[src/rtl/seq_div_32_if.sv]
// seq_div_32_if: start/done handshake and operand/result bus between ALU control and the divider
//   master: ALU control, drives START/SIGNED/DIVIDEND/DIVISOR and reads the results
//   slave : divider, reads operands and drives BUSY/DONE/QUOTIENT/REMAINDER/DIV_BY_ZERO
interface seq_div_32_if #(parameter int WIDTH = 32);
    logic             START;
    logic             SIGNED;
    logic [WIDTH-1:0] DIVIDEND;
    logic [WIDTH-1:0] DIVISOR;
    logic             BUSY;
    logic             DONE;
    logic [WIDTH-1:0] QUOTIENT;
    logic [WIDTH-1:0] REMAINDER;
    logic             DIV_BY_ZERO;
    modport master (
        output START, SIGNED, DIVIDEND, DIVISOR,
        input  BUSY, DONE, QUOTIENT, REMAINDER, DIV_BY_ZERO
    );
    modport slave (
        input  START, SIGNED, DIVIDEND, DIVISOR,
        output BUSY, DONE, QUOTIENT, REMAINDER, DIV_BY_ZERO
    );
endinterface

[src/rtl/seq_div_32.sv]
// seq_div_32: multi-cycle restoring signed/unsigned divider, one quotient bit per cycle
//   CLK, RST : clock, synchronous active-high reset
//   bus      : slave side of seq_div_32_if (START/SIGNED/DIVIDEND/DIVISOR in,
//              BUSY/DONE/QUOTIENT/REMAINDER/DIV_BY_ZERO out)
module seq_div_32 #(parameter int WIDTH = 32) (
    input logic         CLK,
    input logic         RST,
    seq_div_32_if.slave bus
);
    typedef enum logic [1:0] {IDLE, PREP, ITER, FIX} state_t;
    state_t                   state;
    logic                     sg, neg_q, neg_r, dz;
    logic [WIDTH-1:0]         a, b, r;
    logic [$clog2(WIDTH)-1:0] cnt;
    logic [WIDTH:0]           trial;
    // a holds the dividend bits still to be shifted in and, from the low end, the quotient;
    // r < b always holds, so the shifted remainder minus b fits a WIDTH+1-bit signed result
    assign trial = {r, a[WIDTH-1]} - {1'b0, b};
    always_ff @(posedge CLK) begin
        if (RST) begin
            state           <= IDLE;
            cnt             <= '0;
            sg              <= 1'b0;
            neg_q           <= 1'b0;
            neg_r           <= 1'b0;
            dz              <= 1'b0;
            a               <= '0;
            b               <= '0;
            r               <= '0;
            bus.BUSY        <= 1'b0;
            bus.DONE        <= 1'b0;
            bus.QUOTIENT    <= '0;
            bus.REMAINDER   <= '0;
            bus.DIV_BY_ZERO <= 1'b0;
        end else begin
            bus.DONE <= 1'b0;
            case (state)
                IDLE: if (bus.START) begin
                    sg       <= bus.SIGNED;
                    a        <= bus.DIVIDEND;
                    b        <= bus.DIVISOR;
                    bus.BUSY <= 1'b1;
                    state    <= PREP;
                end
                PREP: begin
                    // on a zero divisor a keeps the raw dividend so it can be returned untouched
                    dz    <= (b == '0);
                    a     <= (sg && a[WIDTH-1] && b != '0) ? -a : a;
                    b     <= (sg && b[WIDTH-1]) ? -b : b;
                    neg_q <= sg & (a[WIDTH-1] ^ b[WIDTH-1]);
                    neg_r <= sg & a[WIDTH-1];
                    r     <= '0;
                    cnt   <= $bits(cnt)'(WIDTH - 1);
                    state <= (b == '0) ? FIX : ITER;
                end
                ITER: begin
                    r     <= trial[WIDTH] ? {r[WIDTH-2:0], a[WIDTH-1]} : trial[WIDTH-1:0];
                    a     <= {a[WIDTH-2:0], ~trial[WIDTH]};
                    cnt   <= cnt - 1'b1;
                    state <= (cnt == '0) ? FIX : ITER;
                end
                FIX: begin
                    bus.QUOTIENT    <= dz ? '1 : (neg_q ? -a : a);
                    bus.REMAINDER   <= dz ? a : (neg_r ? -r : r);
                    bus.DIV_BY_ZERO <= dz;
                    bus.DONE        <= 1'b1;
                    bus.BUSY        <= 1'b0;
                    state           <= IDLE;
                end
                default: state <= IDLE;
            endcase
        end
    end
endmodule

[src/flat_wrapper.sv]
// flat-port wrapper written by rule: the top's interface ports become plain ports
module seq_div_32_flat 
#(parameter int WIDTH = 32)
  (CLK, RST, bus_START, bus_SIGNED, bus_DIVIDEND, bus_DIVISOR, bus_BUSY, bus_DONE, bus_QUOTIENT, bus_REMAINDER, bus_DIV_BY_ZERO);
  seq_div_32_if #(.WIDTH(WIDTH)) bus_i ();
  input logic CLK;
  input logic RST;
  input wire logic [$bits(bus_i.START)-1:0] bus_START;
  input wire logic [$bits(bus_i.SIGNED)-1:0] bus_SIGNED;
  input wire logic [$bits(bus_i.DIVIDEND)-1:0] bus_DIVIDEND;
  input wire logic [$bits(bus_i.DIVISOR)-1:0] bus_DIVISOR;
  output wire logic [$bits(bus_i.BUSY)-1:0] bus_BUSY;
  output wire logic [$bits(bus_i.DONE)-1:0] bus_DONE;
  output wire logic [$bits(bus_i.QUOTIENT)-1:0] bus_QUOTIENT;
  output wire logic [$bits(bus_i.REMAINDER)-1:0] bus_REMAINDER;
  output wire logic [$bits(bus_i.DIV_BY_ZERO)-1:0] bus_DIV_BY_ZERO;
  assign bus_i.START = bus_START;
  assign bus_i.SIGNED = bus_SIGNED;
  assign bus_i.DIVIDEND = bus_DIVIDEND;
  assign bus_i.DIVISOR = bus_DIVISOR;
  assign bus_BUSY = bus_i.BUSY;
  assign bus_DONE = bus_i.DONE;
  assign bus_QUOTIENT = bus_i.QUOTIENT;
  assign bus_REMAINDER = bus_i.REMAINDER;
  assign bus_DIV_BY_ZERO = bus_i.DIV_BY_ZERO;
  seq_div_32 #(.WIDTH(WIDTH)) u_core (.CLK(CLK), .RST(RST), .bus(bus_i));
endmodule
[config.mk]
export PLATFORM = ihp-sg13g2
export DESIGN_NAME = seq_div_32_flat
export DESIGN_NICKNAME = d
export VERILOG_FILES = /design/src/rtl/seq_div_32_if.sv /design/src/rtl/seq_div_32.sv /design/src/flat_wrapper.sv
export SDC_FILE = /design/constraint.sdc
export NUM_CORES = 1
export LEC_CHECK = 0
export BUFFER_PORTS_ARGS = -buffer_cell sg13g2_buf_2
export CORE_MARGIN = 30
export CORE_UTILIZATION = 55
export DETAILED_ROUTE_END_ITERATION = 12
export PLACE_DENSITY = 0.73
export SKIP_LAST_GASP = 1
export SYNTH_ARGS = -nofsm -noshare
export SYNTH_HDL_FRONTEND = slang
export SYNTH_SLANG_ARGS = --single-unit
[constraint.sdc]
create_clock -name CLK -period 2.8 [get_ports CLK]
set_input_delay 0.28 -clock CLK [delete_from_list [all_inputs] [get_ports CLK]]
set_output_delay 0.28 -clock CLK [all_outputs]
set_load 0.02 [all_outputs]
# ---- Yosys cells after proc, flatten, opt, wreduce, memory -nomap -nowiden
# Index checks and enable logic that the tools add are counted.
dict set report totals {
  ff_bits 174
  in_bits 68
  out_inout_bits 67
  word_cells 64
}
dict set report op_classes {
  n_addsub 5
  eq_ne 6
  muxes 20
  bitwise_logic 4
  reduce_logical 15
}
# cell count
set op_table {}
lappend op_table {{$mux 32} 9}
lappend op_table {{$pmux 32 s2} 2}
lappend op_table {{$neg 32->32} 3}
lappend op_table {{$pmux 32 s3} 1}
lappend op_table {{$sub 33x32->33} 1}
lappend op_table {{$logic_not 32->1} 1}
lappend op_table {{$reduce_bool 32->1} 1}
lappend op_table {{$pmux 5 s2} 1}
lappend op_table {{$pmux 2 s4} 1}
lappend op_table {{$reduce_and 3->1} 2}
lappend op_table {{$reduce_bool 2->1} 3}
lappend op_table {{$logic_not 5->1} 1}
lappend op_table {{$sub 5x1->5 const B} 1}
lappend op_table {{$eq 2x2->1 const B} 2}
lappend op_table {{$mux 1} 4}
lappend op_table {{$ne 2x1->1 const B} 2}
lappend op_table {{$reduce_and 2->1} 2}
lappend op_table {{$logic_and 1x1->1} 3}
lappend op_table {{$reduce_bool 3->1} 1}
lappend op_table {{$and 1x1->1} 2}
lappend op_table {{$eq 2x1->1 const B} 1}
lappend op_table {{$logic_not 2->1} 1}
lappend op_table {{$mux 2} 1}
lappend op_table {{$ne 2x2->1 const B} 1}
lappend op_table {{other kinds (3)} 3}

# ---- Logic depth before layout (Yosys ltp)
# Gate-level depths: netlist (run 1).
dict set report depth {
  ltp_word 4
  mapped_depth 22
  mapped_depth_nobuf 14
}

# ---- Least setup slack after synthesis (run 1)
# No wires, ideal clock.
dict set report synth_timing {
  path_type {reg2reg}
  from {reg u_core.a[1]}
  to {reg u_core.a[31]}
  setup_time_ns 0.120
  arrival_time_ns 2.385
  t_required_ns 2.680
  path_slack_ns 0.294
  path_stages_with_launch 23
  n_path_buf 8
  synth_period_minus_slack_ns 2.506
  path_cell_list {dfrbpq_1 -> buf_4 -> or4_1 -> buf_4 -> nor4_2 -> nand3b_1 -> buf_4 -> or4_1 -> buf_4 -> or4_1 -> buf_4 -> nand2b_1 -> buf_4 -> or3_1 -> buf_4 -> or2_1 -> buf_4 -> nor3_2 -> nand3b_1 -> a21oi_1 -> nor4_2 -> a21oi_2 -> nor2_2}
}
dict set report synth_between {
  elab_chain_len 3
}
# element line_no
set synth_lines {}
lappend synth_lines {{from (decl)} seq_div_32.sv:13} ;# logic [WIDTH-1:0] a, b, r;
lappend synth_lines {{from (signal assigned)} seq_div_32.sv:40} ;# a <= bus.DIVIDEND;
lappend synth_lines {{from (signal assigned)} seq_div_32.sv:48} ;# a <= (sg && a[WIDTH-1] && b != '0) ? -a : a;
lappend synth_lines {{from (signal assigned)} seq_div_32.sv:58} ;# a <= {a[WIDTH-2:0], ~trial[WIDTH]};
lappend synth_lines {{$neg 32->32} seq_div_32.sv:48}
lappend synth_lines {{$mux 32} seq_div_32.sv:48}
lappend synth_lines {{$pmux 32 s3} seq_div_32.sv:37} ;# case (state)
# Every way passes these cells. The select of a mux whose other input is x is not followed.
# A chain may end at the register's enable or synchronous reset.

# ---- Worst setup path in the final report (run 1)
dict set report layout_timing {
  from {reg u_core.b[0]}
  to {reg u_core.r[2]}
}
dict set report layout_between {
  elab_chain_len 3
}
# element line_no
set layout_lines {}
lappend layout_lines {{from (decl)} seq_div_32.sv:13}
lappend layout_lines {{from (signal assigned)} seq_div_32.sv:41} ;# b <= bus.DIVISOR;
lappend layout_lines {{from (signal assigned)} seq_div_32.sv:49} ;# b <= (sg && b[WIDTH-1]) ? -b : b;
lappend layout_lines {{$sub 33x32->33} seq_div_32.sv:18} ;# assign trial = {r, a[WIDTH-1]} - {1'b0, b};
lappend layout_lines {{$mux 32} seq_div_32.sv:57} ;# r <= trial[WIDTH] ? {r[WIDTH-2:0], a[WIDTH-1]} : trial[WIDTH-1:0];
lappend layout_lines {{$pmux 32 s2} seq_div_32.sv:37}
lappend layout_lines {{to (signal assigned)} seq_div_32.sv:57}
lappend layout_lines {{to (decl)} seq_div_32.sv:13}
# Every way passes these cells.

==> metrics.txt, run 1 <==
Cell Chain, Critical Path nor2b_1, a221oi_1, or4_1, nand4_1, o21ai_1, buf_2, a21oi_2, o21ai_1, nand3b_1, a221oi_1, or3_1, and3_2, buf_8, buf_2, buf_1, nor2_1, xnor2_1, o21ai_1; clk root buf buf_8; initial antenna violation count 0; status finished, violations left; Min Hold Slack between 0.1 and 0.15 ns; Hold Vio Cnt, Final 0; Leak between 1000 and 1500 nW; number of cells on the worst hold path 2; vias per cell 6.13; die width about 270 um; cell count after synthesis roughly 1900; top cells by area, synth dfrbpq_1, o21ai_1, nand2_1; max-fanout violation count 1; Slew Limit Fails 0; Worst Hold Class input port to register; ys flop type dfrbpq_1; max_cap viols 0; worst flop-to-flop path endpoint u_core.r[2]; worst r2r path cells 18; post-layout net count roughly 2300; dpl ws slightly below 0.005 ns; Core Area around 44000 um^2; share of layout cells above drive strength 1 0.101; die span in y 270 um; Tap Cells 0; first-pass GRT wire length between 80000 and 90000 um; CP Max Fanout 8; n_diodes 0; Worst path max stage delay between 0.2 and 0.3 ns; CP Class register to register; TritonCTS Sinks about 170; overall power 8.36 mW; via count 13500; most numerous cell in the Yosys netlist nand2_1; initial DRC count 891; antenna viol nets, final 0; Synth top area share 0.351; crit end category register; Buf/Inv on CP 4; largest net degree at the start of global routing 17; I/O Buffers between 100 and 150; failing checks max-fanout violations; CTS tree built; area leader, netlist dfrbpq_1; register bit total from synthesis 174; Final Setup Violations 0; detailed placement HPWL 46300 um; routed len/inst about 26 um; fin crit share 0.962; CP delay by family, top simple AND/OR/NAND/NOR gates; # hold bufs at CTS 0; DRC violations left 0; Routed WL a little under 60000 um; Sum Neg Setup Slack 0 ns; RSZ-0062 raised after global routing true; synth unique cells 36; IO Pins 135; P&R area growth vs syn 14.7%; RePlAce Congestion approximately 0.54; YS warnings 1; Critical Path RT 3.03 ns; Fin Clk Skew around 0.013 ns; Worst Setup Start Kind register; min-delay src RST; Rows 55; Power Density approximately 300 nW/um^2; Total GRT Usage 0.102; Rel. slew slack 0.763; final worst path period need ~2.7 ns; Critical Path AT 2.93 ns; Most Frequent Cell on Critical Path o21ai_1; global route overflow 0; Post-Syn Area roughly 24000 um^2; synth cell count leaders nand2_1, o21ai_1, dfrbpq_1, nor2_1, buf_1; VDD IR max around 8400 uV; Slew @ Worst Pin just under 0.6 ns; Max Clock Freq between 300 and 400 MHz; reg2reg setup slack about 0.11 ns; final worst slack approximately 0.11 ns; register area share after synthesis 0.351; Initial Utilization 0.557; Clock Path Buffers 3; clock-pin slew on the worst setup and hold paths about 0.03 ns; Worst R2R Start u_core.b[0]; H-tree levels 5; worst-skew pair later-pin latency ~0.38 ns; fin util 0.639; Critical-path top delay cell a221oi_1; Syn Area/Cell 13.1 um^2; die area around 73000 um^2; Worst Hold End u_core.bus.REMAINDER[17]; first-pass iteration count of the detailed router 5; vias in the first global route between 10000 and 15000; CTS Buf Count between 40 and 50
per-layer routing:
metal / part of all wire / track usage / wire length [um] / vias to the layer above
Metal5: 0.00029 / 0 / 17 / -
Metal3: 0.43 / 0.156 / 24700 / 462
Metal2: 0.52 / 0.259 / 30000 / 6200
Metal4: 0.052 / 0.00260 / 3000 / 3
Metal1: - / - / - / 6793
how the worst max path moves through the flow:
stage,slack (ns),end,depth (start not counted),from
floorplan,0.29,u_core.a[31],22,u_core.a[1]
global placement,0.20,u_core.a[0],15,u_core.b[2]
detailed placement,0.005,u_core.r[2],17,u_core.b[0]
CTS,0.05,u_core.r[2],18,u_core.b[1]
global route,-0.05,u_core.r[2],18,u_core.b[0]
finish,0.11,u_core.r[2],18,u_core.b[0]
flip-flops by register name, summed over array words and instances, names as in the netlist:
register                count
u_core.a                   32
u_core.b                   32
u_core.bus.BUSY             1
u_core.bus.DIV_BY_ZERO      1
u_core.bus.DONE             1
u_core.bus.QUOTIENT        32
u_core.bus.REMAINDER       32
u_core.cnt                  5
u_core.dz                   1
u_core.neg_q                1
u_core.neg_r                1
u_core.r                   32
u_core.sg                   1
u_core.state                2
stage by stage:
step	cells	area [um^2]
after floorplan	2032	25500
after global placement	2120	26100
after detailed placement	2121	26100
after CTS	2186	27700
after global routing	2196	27900
final	2196	27900
kinds of logic (layout without fill, tap and decap cells):
logic type             Yosys count  count (layout)  share of synthesized area
flip-flops                     174             174                      0.351
AND/OR/NAND/NOR                747             747                      0.261
other                            1             174                   0.000299
AO/OA/AOI/OAI                  472             472                      0.189
buffers and inverters          311             475                      0.103
multiplexers                    23              23                     0.0172
XOR/XNOR                       131             131                     0.0783
final cells by class:
type / count / area, um^2
Fill cell: 2348 / 15800
Multi-Input combinational cell: 1373 / 13300
Sequential cell: 174 / 8530
Timing Repair Buffer: 347 / 2820
Clock buffer: 49 / 1500
Tie cell: 174 / 1260
Inverter: 65 / 354
Clock inverter: 14 / 76.2
worst register-to-register path: cells and delay by family (launching register included):
family / cells / stage delay [ns]
and+or+nand+nor: 7 / 0.92
xor gates and xnor gates: 1 / 0.09
AOI/OAI and AO/OA: 6 / 0.90
DFF: 1 / 0.23
buffers and inverters: 4 / 0.42
timing repair:
action / in CTS / in global routing
setup buffers: 2 / 10
setup endpoints to repair: 1 / 35
resized for setup: 0 / 6
pin swaps: 1 / 11
report_power, final:
part           switching (mW)  internal [mW]
logic                    1.16          0.763
clock network           0.873           1.71
registers               0.201           3.65
layout by cell type, fill, tap and decap left out, drive strengths merged:
master / n
a21o: 25
a21oi: 159
a221oi: 25
a22oi: 46
and2: 18
and3: 6
and4: 4
buf: 396
dfrbpq: 174
inv: 79
mux2: 23
nand2: 256
nand2b: 66
nand3: 56
nand3b: 7
nand4: 10
nor2: 174
nor2b: 34
nor3: 49
nor4: 22
o21ai: 217
or2: 23
or3: 10
or4: 12
tiehi: 174
xnor2: 79
xor2: 52
(Power assumes the default switching activity.)
==> inputs of run 2 (changes only) <==
BUFFER_PORTS_ARGS = -buffer_cell sg13g2_buf_1   (was -buffer_cell sg13g2_buf_2)
==> metrics.txt, run 2 (synthesis results as in run 1) <==
P&R area growth vs syn 13.4%; H-tree levels 5; max-fanout violation count 1; global route overflow 0; Final Setup Violations 0; antenna viol nets, final 0; DRC violations left 0; vias per cell ~6.0; Clock Path Buffers 3; CP Class register to register; fin crit share 0.929; status finished, violations left; final instance area 27500 um^2; CTS Buf Count 49; post-layout net count approximately 2200; Rel. slew slack 0.805; Sum Neg Setup Slack 0 ns; Tap Cells 0; Critical Path RT a little over 3 ns; Worst Setup Start Kind register; die span in y between 200 and 300 um; routed len/inst 26.0 um; Rows 55; Core Area ~44000 um^2; Initial Utilization 0.557; Post-DP Area ~26000 um^2; I/O Buffers 134; first-pass iteration count of the detailed router 5; Worst path max stage delay 0.26 ns; largest net degree at the start of global routing 17; Routed WL 56900 um; Critical Path AT about 2.9 ns; Hold Vio Cnt, Final 0; failing checks max-fanout violations; CTS tree built; Cell Chain, Critical Path buf_1, or4_1, nor4_2, and4_2, and4_1, nand4_1, or3_1, nor2_2, nand3_1, or3_1, o21ai_1, xnor2_1, o21ai_1, nand2_1, a21oi_1; Power Density 303 nW/um^2; initial DRC count approximately 860; clk root buf buf_8; Critical-path top delay cell or4_1; via count ~13000; VDD IR max ~10000 uV; Fin Clk Skew about 0.020 ns; Min Hold Slack between 0.1 and 0.15 ns; Leak between 1000 and 1500 nW; worst-skew pair later-pin latency between 0.3 and 0.4 ns; TritonCTS Sinks approximately 170; share of layout cells above drive strength 1 0.0370; clock-pin slew on the worst setup and hold paths 0.03 ns; vias in the first global route between 10000 and 15000; # hold bufs at CTS 0; CP delay by family, top simple AND/OR/NAND/NOR gates; most frequent cells in the layout buf_1, nand2_1, o21ai_1; Max Clock Freq ~380 MHz; IO Pins between 100 and 150; fill count approximately 2400; final worst path period need between 2 and 3 ns; overall power between 8 and 9 mW; initial antenna violation count 0; Buf/Inv on CP 1; detailed placement HPWL around 46000 um; die width 270 um; most common cell after layout, fill and taps aside buf_1; Total GRT Usage 0.102; Slew @ Worst Pin 0.490 ns; max_cap viols 0; RePlAce Congestion ~0.54; first-pass GRT wire length a little under 90000 um; Slew Limit Fails 0; RSZ-0062 raised after global routing false; CP Max Fanout 6; n_diodes 0; Worst Hold Class input port to register; crit end category register; die area about 73000 um^2
-- run 2: changes by cell type in the layout (fill, tap and decap cells not counted), moves of 2 or more --
cell,before,now
buf_4,3,1
buf_1,196,329
nor4_2,10,8
nor4_1,12,14
buf_2,147,8
-- run 2: area by class of cell --
class                           instances  area (um^2)  share of cell area
Inverter                               65          354              0.0129
Tie cell                              174         1260              0.0459
Clock buffer                           49         1500              0.0546
Clock inverter                         14         76.2             0.00277
Sequential cell                       174         8520               0.310
Multi-Input combinational cell       1373        13300               0.483
Timing Repair Buffer                  340         2520              0.0916
-- run 2: what timing repair did --
item | in CTS | in global routing
hold endpoints to repair | 0 | 0
resized for setup | 0 | 6
endpoints found under the setup margin | 0 | 52
setup buffers | 0 | 5
-- run 2: routing by layer --
layer | GRT usage | routed length [um] | up-vias
Metal5 | 0 | 0 | -
Metal4 | 0.00432 | 3040 | 0
Metal3 | 0.156 | 24700 | 420
Metal2 | 0.257 | 29100 | 5999
Metal1 | - | - | 6785
-- run 2: tightest hold or removal path, delay by kind of cell --
| family | cells | cell delay [ns] |
|---|---|---|
| buffers and inverters | 1 | 0.05 |
| AOI/OAI and AO/OA | 2 | 0.13 |
-- run 2: where the power goes --
part,switching (mW),internal [mW],total [mW]
combinational,1.16,0.742,1.90
clock,0.869,1.71,2.58
sequential,0.195,3.65,3.84
total,2.22,6.10,8.33
-- run 2: stage by stage --
stage                     setup WS, ns  utilization  cells
after detailed placement         0.129        0.593   2121
after floorplan                  0.294            -   2032
final                            0.198        0.631   2189
after global placement           0.183        0.593   2121
after CTS                        0.112        0.630   2184
after global routing            0.0106        0.631   2189
-- run 2: final timing paths --
path	start	end	slack [ns]	depth (start not counted)
setup reg to reg	u_core.r[0]	u_core.bus.REMAINDER[30]	0.20	15
hold reg to reg	u_core.bus.REMAINDER[24]	u_core.bus.REMAINDER[24]	0.29	2
setup / recovery	u_core.r[0]	u_core.bus.REMAINDER[30]	0.20	15
hold / removal	bus_DIVISOR[15]	u_core.b[15]	0.13	3
==> inputs of run 3 (changes only) <==
RECOVER_POWER = 50   (was unset)
==> metrics.txt, run 3 (synthesis results as in run 1) <==
via count approximately 13000; worst r2r path cells 15; Sum Neg Setup Slack 0 ns; crit end category register; first-pass iteration count of the detailed router 5; global route overflow 0; Metal4 routed WL roughly 3000 um; clock-pin slew on the worst setup and hold paths ~0.030 ns; Clock Path Buffers 3; WL Metal3 24700 um; Core Area between 40000 and 50000 um^2; initial antenna violation count 0; Final Setup Violations 0; Leak between 1000 and 1500 nW; largest net degree at the start of global routing 17; Max Clock Freq between 300 and 400 MHz; DRC violations left 0; Total GRT Usage 0.102; P&R area growth vs syn 13.3%; vias per cell roughly 6; Hold Vio Cnt, Final 0; Worst Hold End u_core.b[15]; Routed WL between 50000 and 60000 um; H-tree levels 5; initial DRC count around 860; Fin Clk Skew 0.0204 ns; CP Max Fanout 6; clk root buf buf_8; Critical Path AT about 2.9 ns; min-delay src bus_DIVISOR[15]; die area 73000 um^2; detailed placement HPWL approximately 46000 um; register area 8520 um^2; Rel. slew slack 0.805; worst flop-to-flop path endpoint u_core.bus.REMAINDER[30]; failing checks max-fanout violations; CP Class register to register; routed len/inst 26.0 um; multi-input logic area ~13000 um^2; IO Pins ~140; worst-skew pair later-pin latency approximately 0.4 ns; RePlAce Congestion ~0.54; RSZ-0062 raised after global routing false; CTS Buf Count just under 50; fill count 2401; most frequent cells in the layout buf_1, nand2_1, o21ai_1; final worst path period need between 2 and 3 ns; Slew Limit Fails 0; VDD IR max between 10000 and 15000 uV; Slew @ Worst Pin 0.490 ns; status finished, violations left; die width 270 um; antenna viol nets, final 0; dpl cells approximately 2100; max_cap viols 0; post-layout net count 2245; Worst Setup Start Kind register; vias in the first global route between 10000 and 15000; Worst R2R Start u_core.r[0]; first-pass GRT wire length slightly below 90000 um; number of cells on the worst hold path 3; Rows between 50 and 60; Worst Hold Class input port to register; max-fanout violation count 1; Tap Cells 0; share of layout cells above drive strength 1 0.0365; most common cell after layout, fill and taps aside buf_1; reg2reg setup slack 0.20 ns; fin crit share 0.929; Final Non-Filler Cells about 2200; Critical Path RT between 3 and 4 ns; die span in y 270 um; TritonCTS Sinks ~170; I/O Buffers 134; Initial Utilization 0.557; wire length on Metal2 just under 30000 um; n_diodes 0; Power Density 302 nW/um^2; CTS tree built
## run 3: cell types whose count changed in the layout (fill, tap and decap cells not counted)
cell    before  now
nor4_2       8    7
nor4_1      14   15
## run 3: layer usage
layer | vias up | global-route usage | share of wire
Metal2 | 5990 | 0.257 | 0.51
Metal5 | - | 0 | 0
Metal1 | 6785 | - | -
Metal3 | 419 | 0.156 | 0.43
Metal4 | 0 | 0.00432 | 0.054
## run 3: area by class of cell
class | count | area share
inverter | 65 | 0.0129
clock inverter | 14 | 0.00277
multi-input combinational | 1373 | 0.482
sequential | 174 | 0.310
timing repair buffer | 340 | 0.0916
clock buffer | 49 | 0.0547
tie | 174 | 0.0459
## run 3: how the worst max path moves through the flow
stage                 from                  endpoint  slack (ns)  cells past startpoint
5_1_grt        u_core.b[0]              u_core.r[14]        0.01                     15
3_5_place_dp   u_core.r[0]  u_core.bus.REMAINDER[30]        0.13                     15
6_report       u_core.r[0]  u_core.bus.REMAINDER[30]        0.20                     15
4_1_cts        u_core.b[3]              u_core.a[11]        0.11                     14
2_1_floorplan  u_core.a[1]              u_core.a[31]        0.29                     22
3_3_place_gp   u_core.r[0]  u_core.bus.REMAINDER[30]        0.18                     15
## run 3: metrics by stage
step	hold slack (ns)	setup WS [ns]	area (um^2)	power (mW)	utilization
floorplan	0.280	0.294	25500	5.33	-
global placement	0.286	0.183	25900	5.68	0.593
detailed placement	0.288	0.129	25900	5.72	0.593
CTS	0.0980	0.112	27500	8.31	0.630
global route	0.122	0.0106	27500	8.68	0.631
finish	0.129	0.200	27500	8.32	0.631
## run 3: repair_timing
| action | CTS | global route |
|---|---|---|
| hold endpoints to repair | 0 | 0 |
| setup buffers | 0 | 5 |
| gates resized for setup | 0 | 6 |
| hold buffers | 0 | 0 |
| endpoints found under the setup margin | 0 | 52 |
## run 3: worst max-delay path, cell delays in order (launching register included)
cell and delay, ns:
dfrbpq_1 0.20, buf_1 0.15, or4_1 0.26, nor4_2 0.19, and4_2 0.25, and4_1 0.20
nand4_1 0.18, or3_1 0.22, nor2_2 0.09, nand3_1 0.10, or3_1 0.16, o21ai_1 0.12
xnor2_1 0.10, o21ai_1 0.12, nand2_1 0.08, a21oi_1 0.07
## run 3: power breakdown
group,switching [mW],internal [mW]
clock network,0.868,1.71
registers,0.194,3.65
logic,1.16,0.741
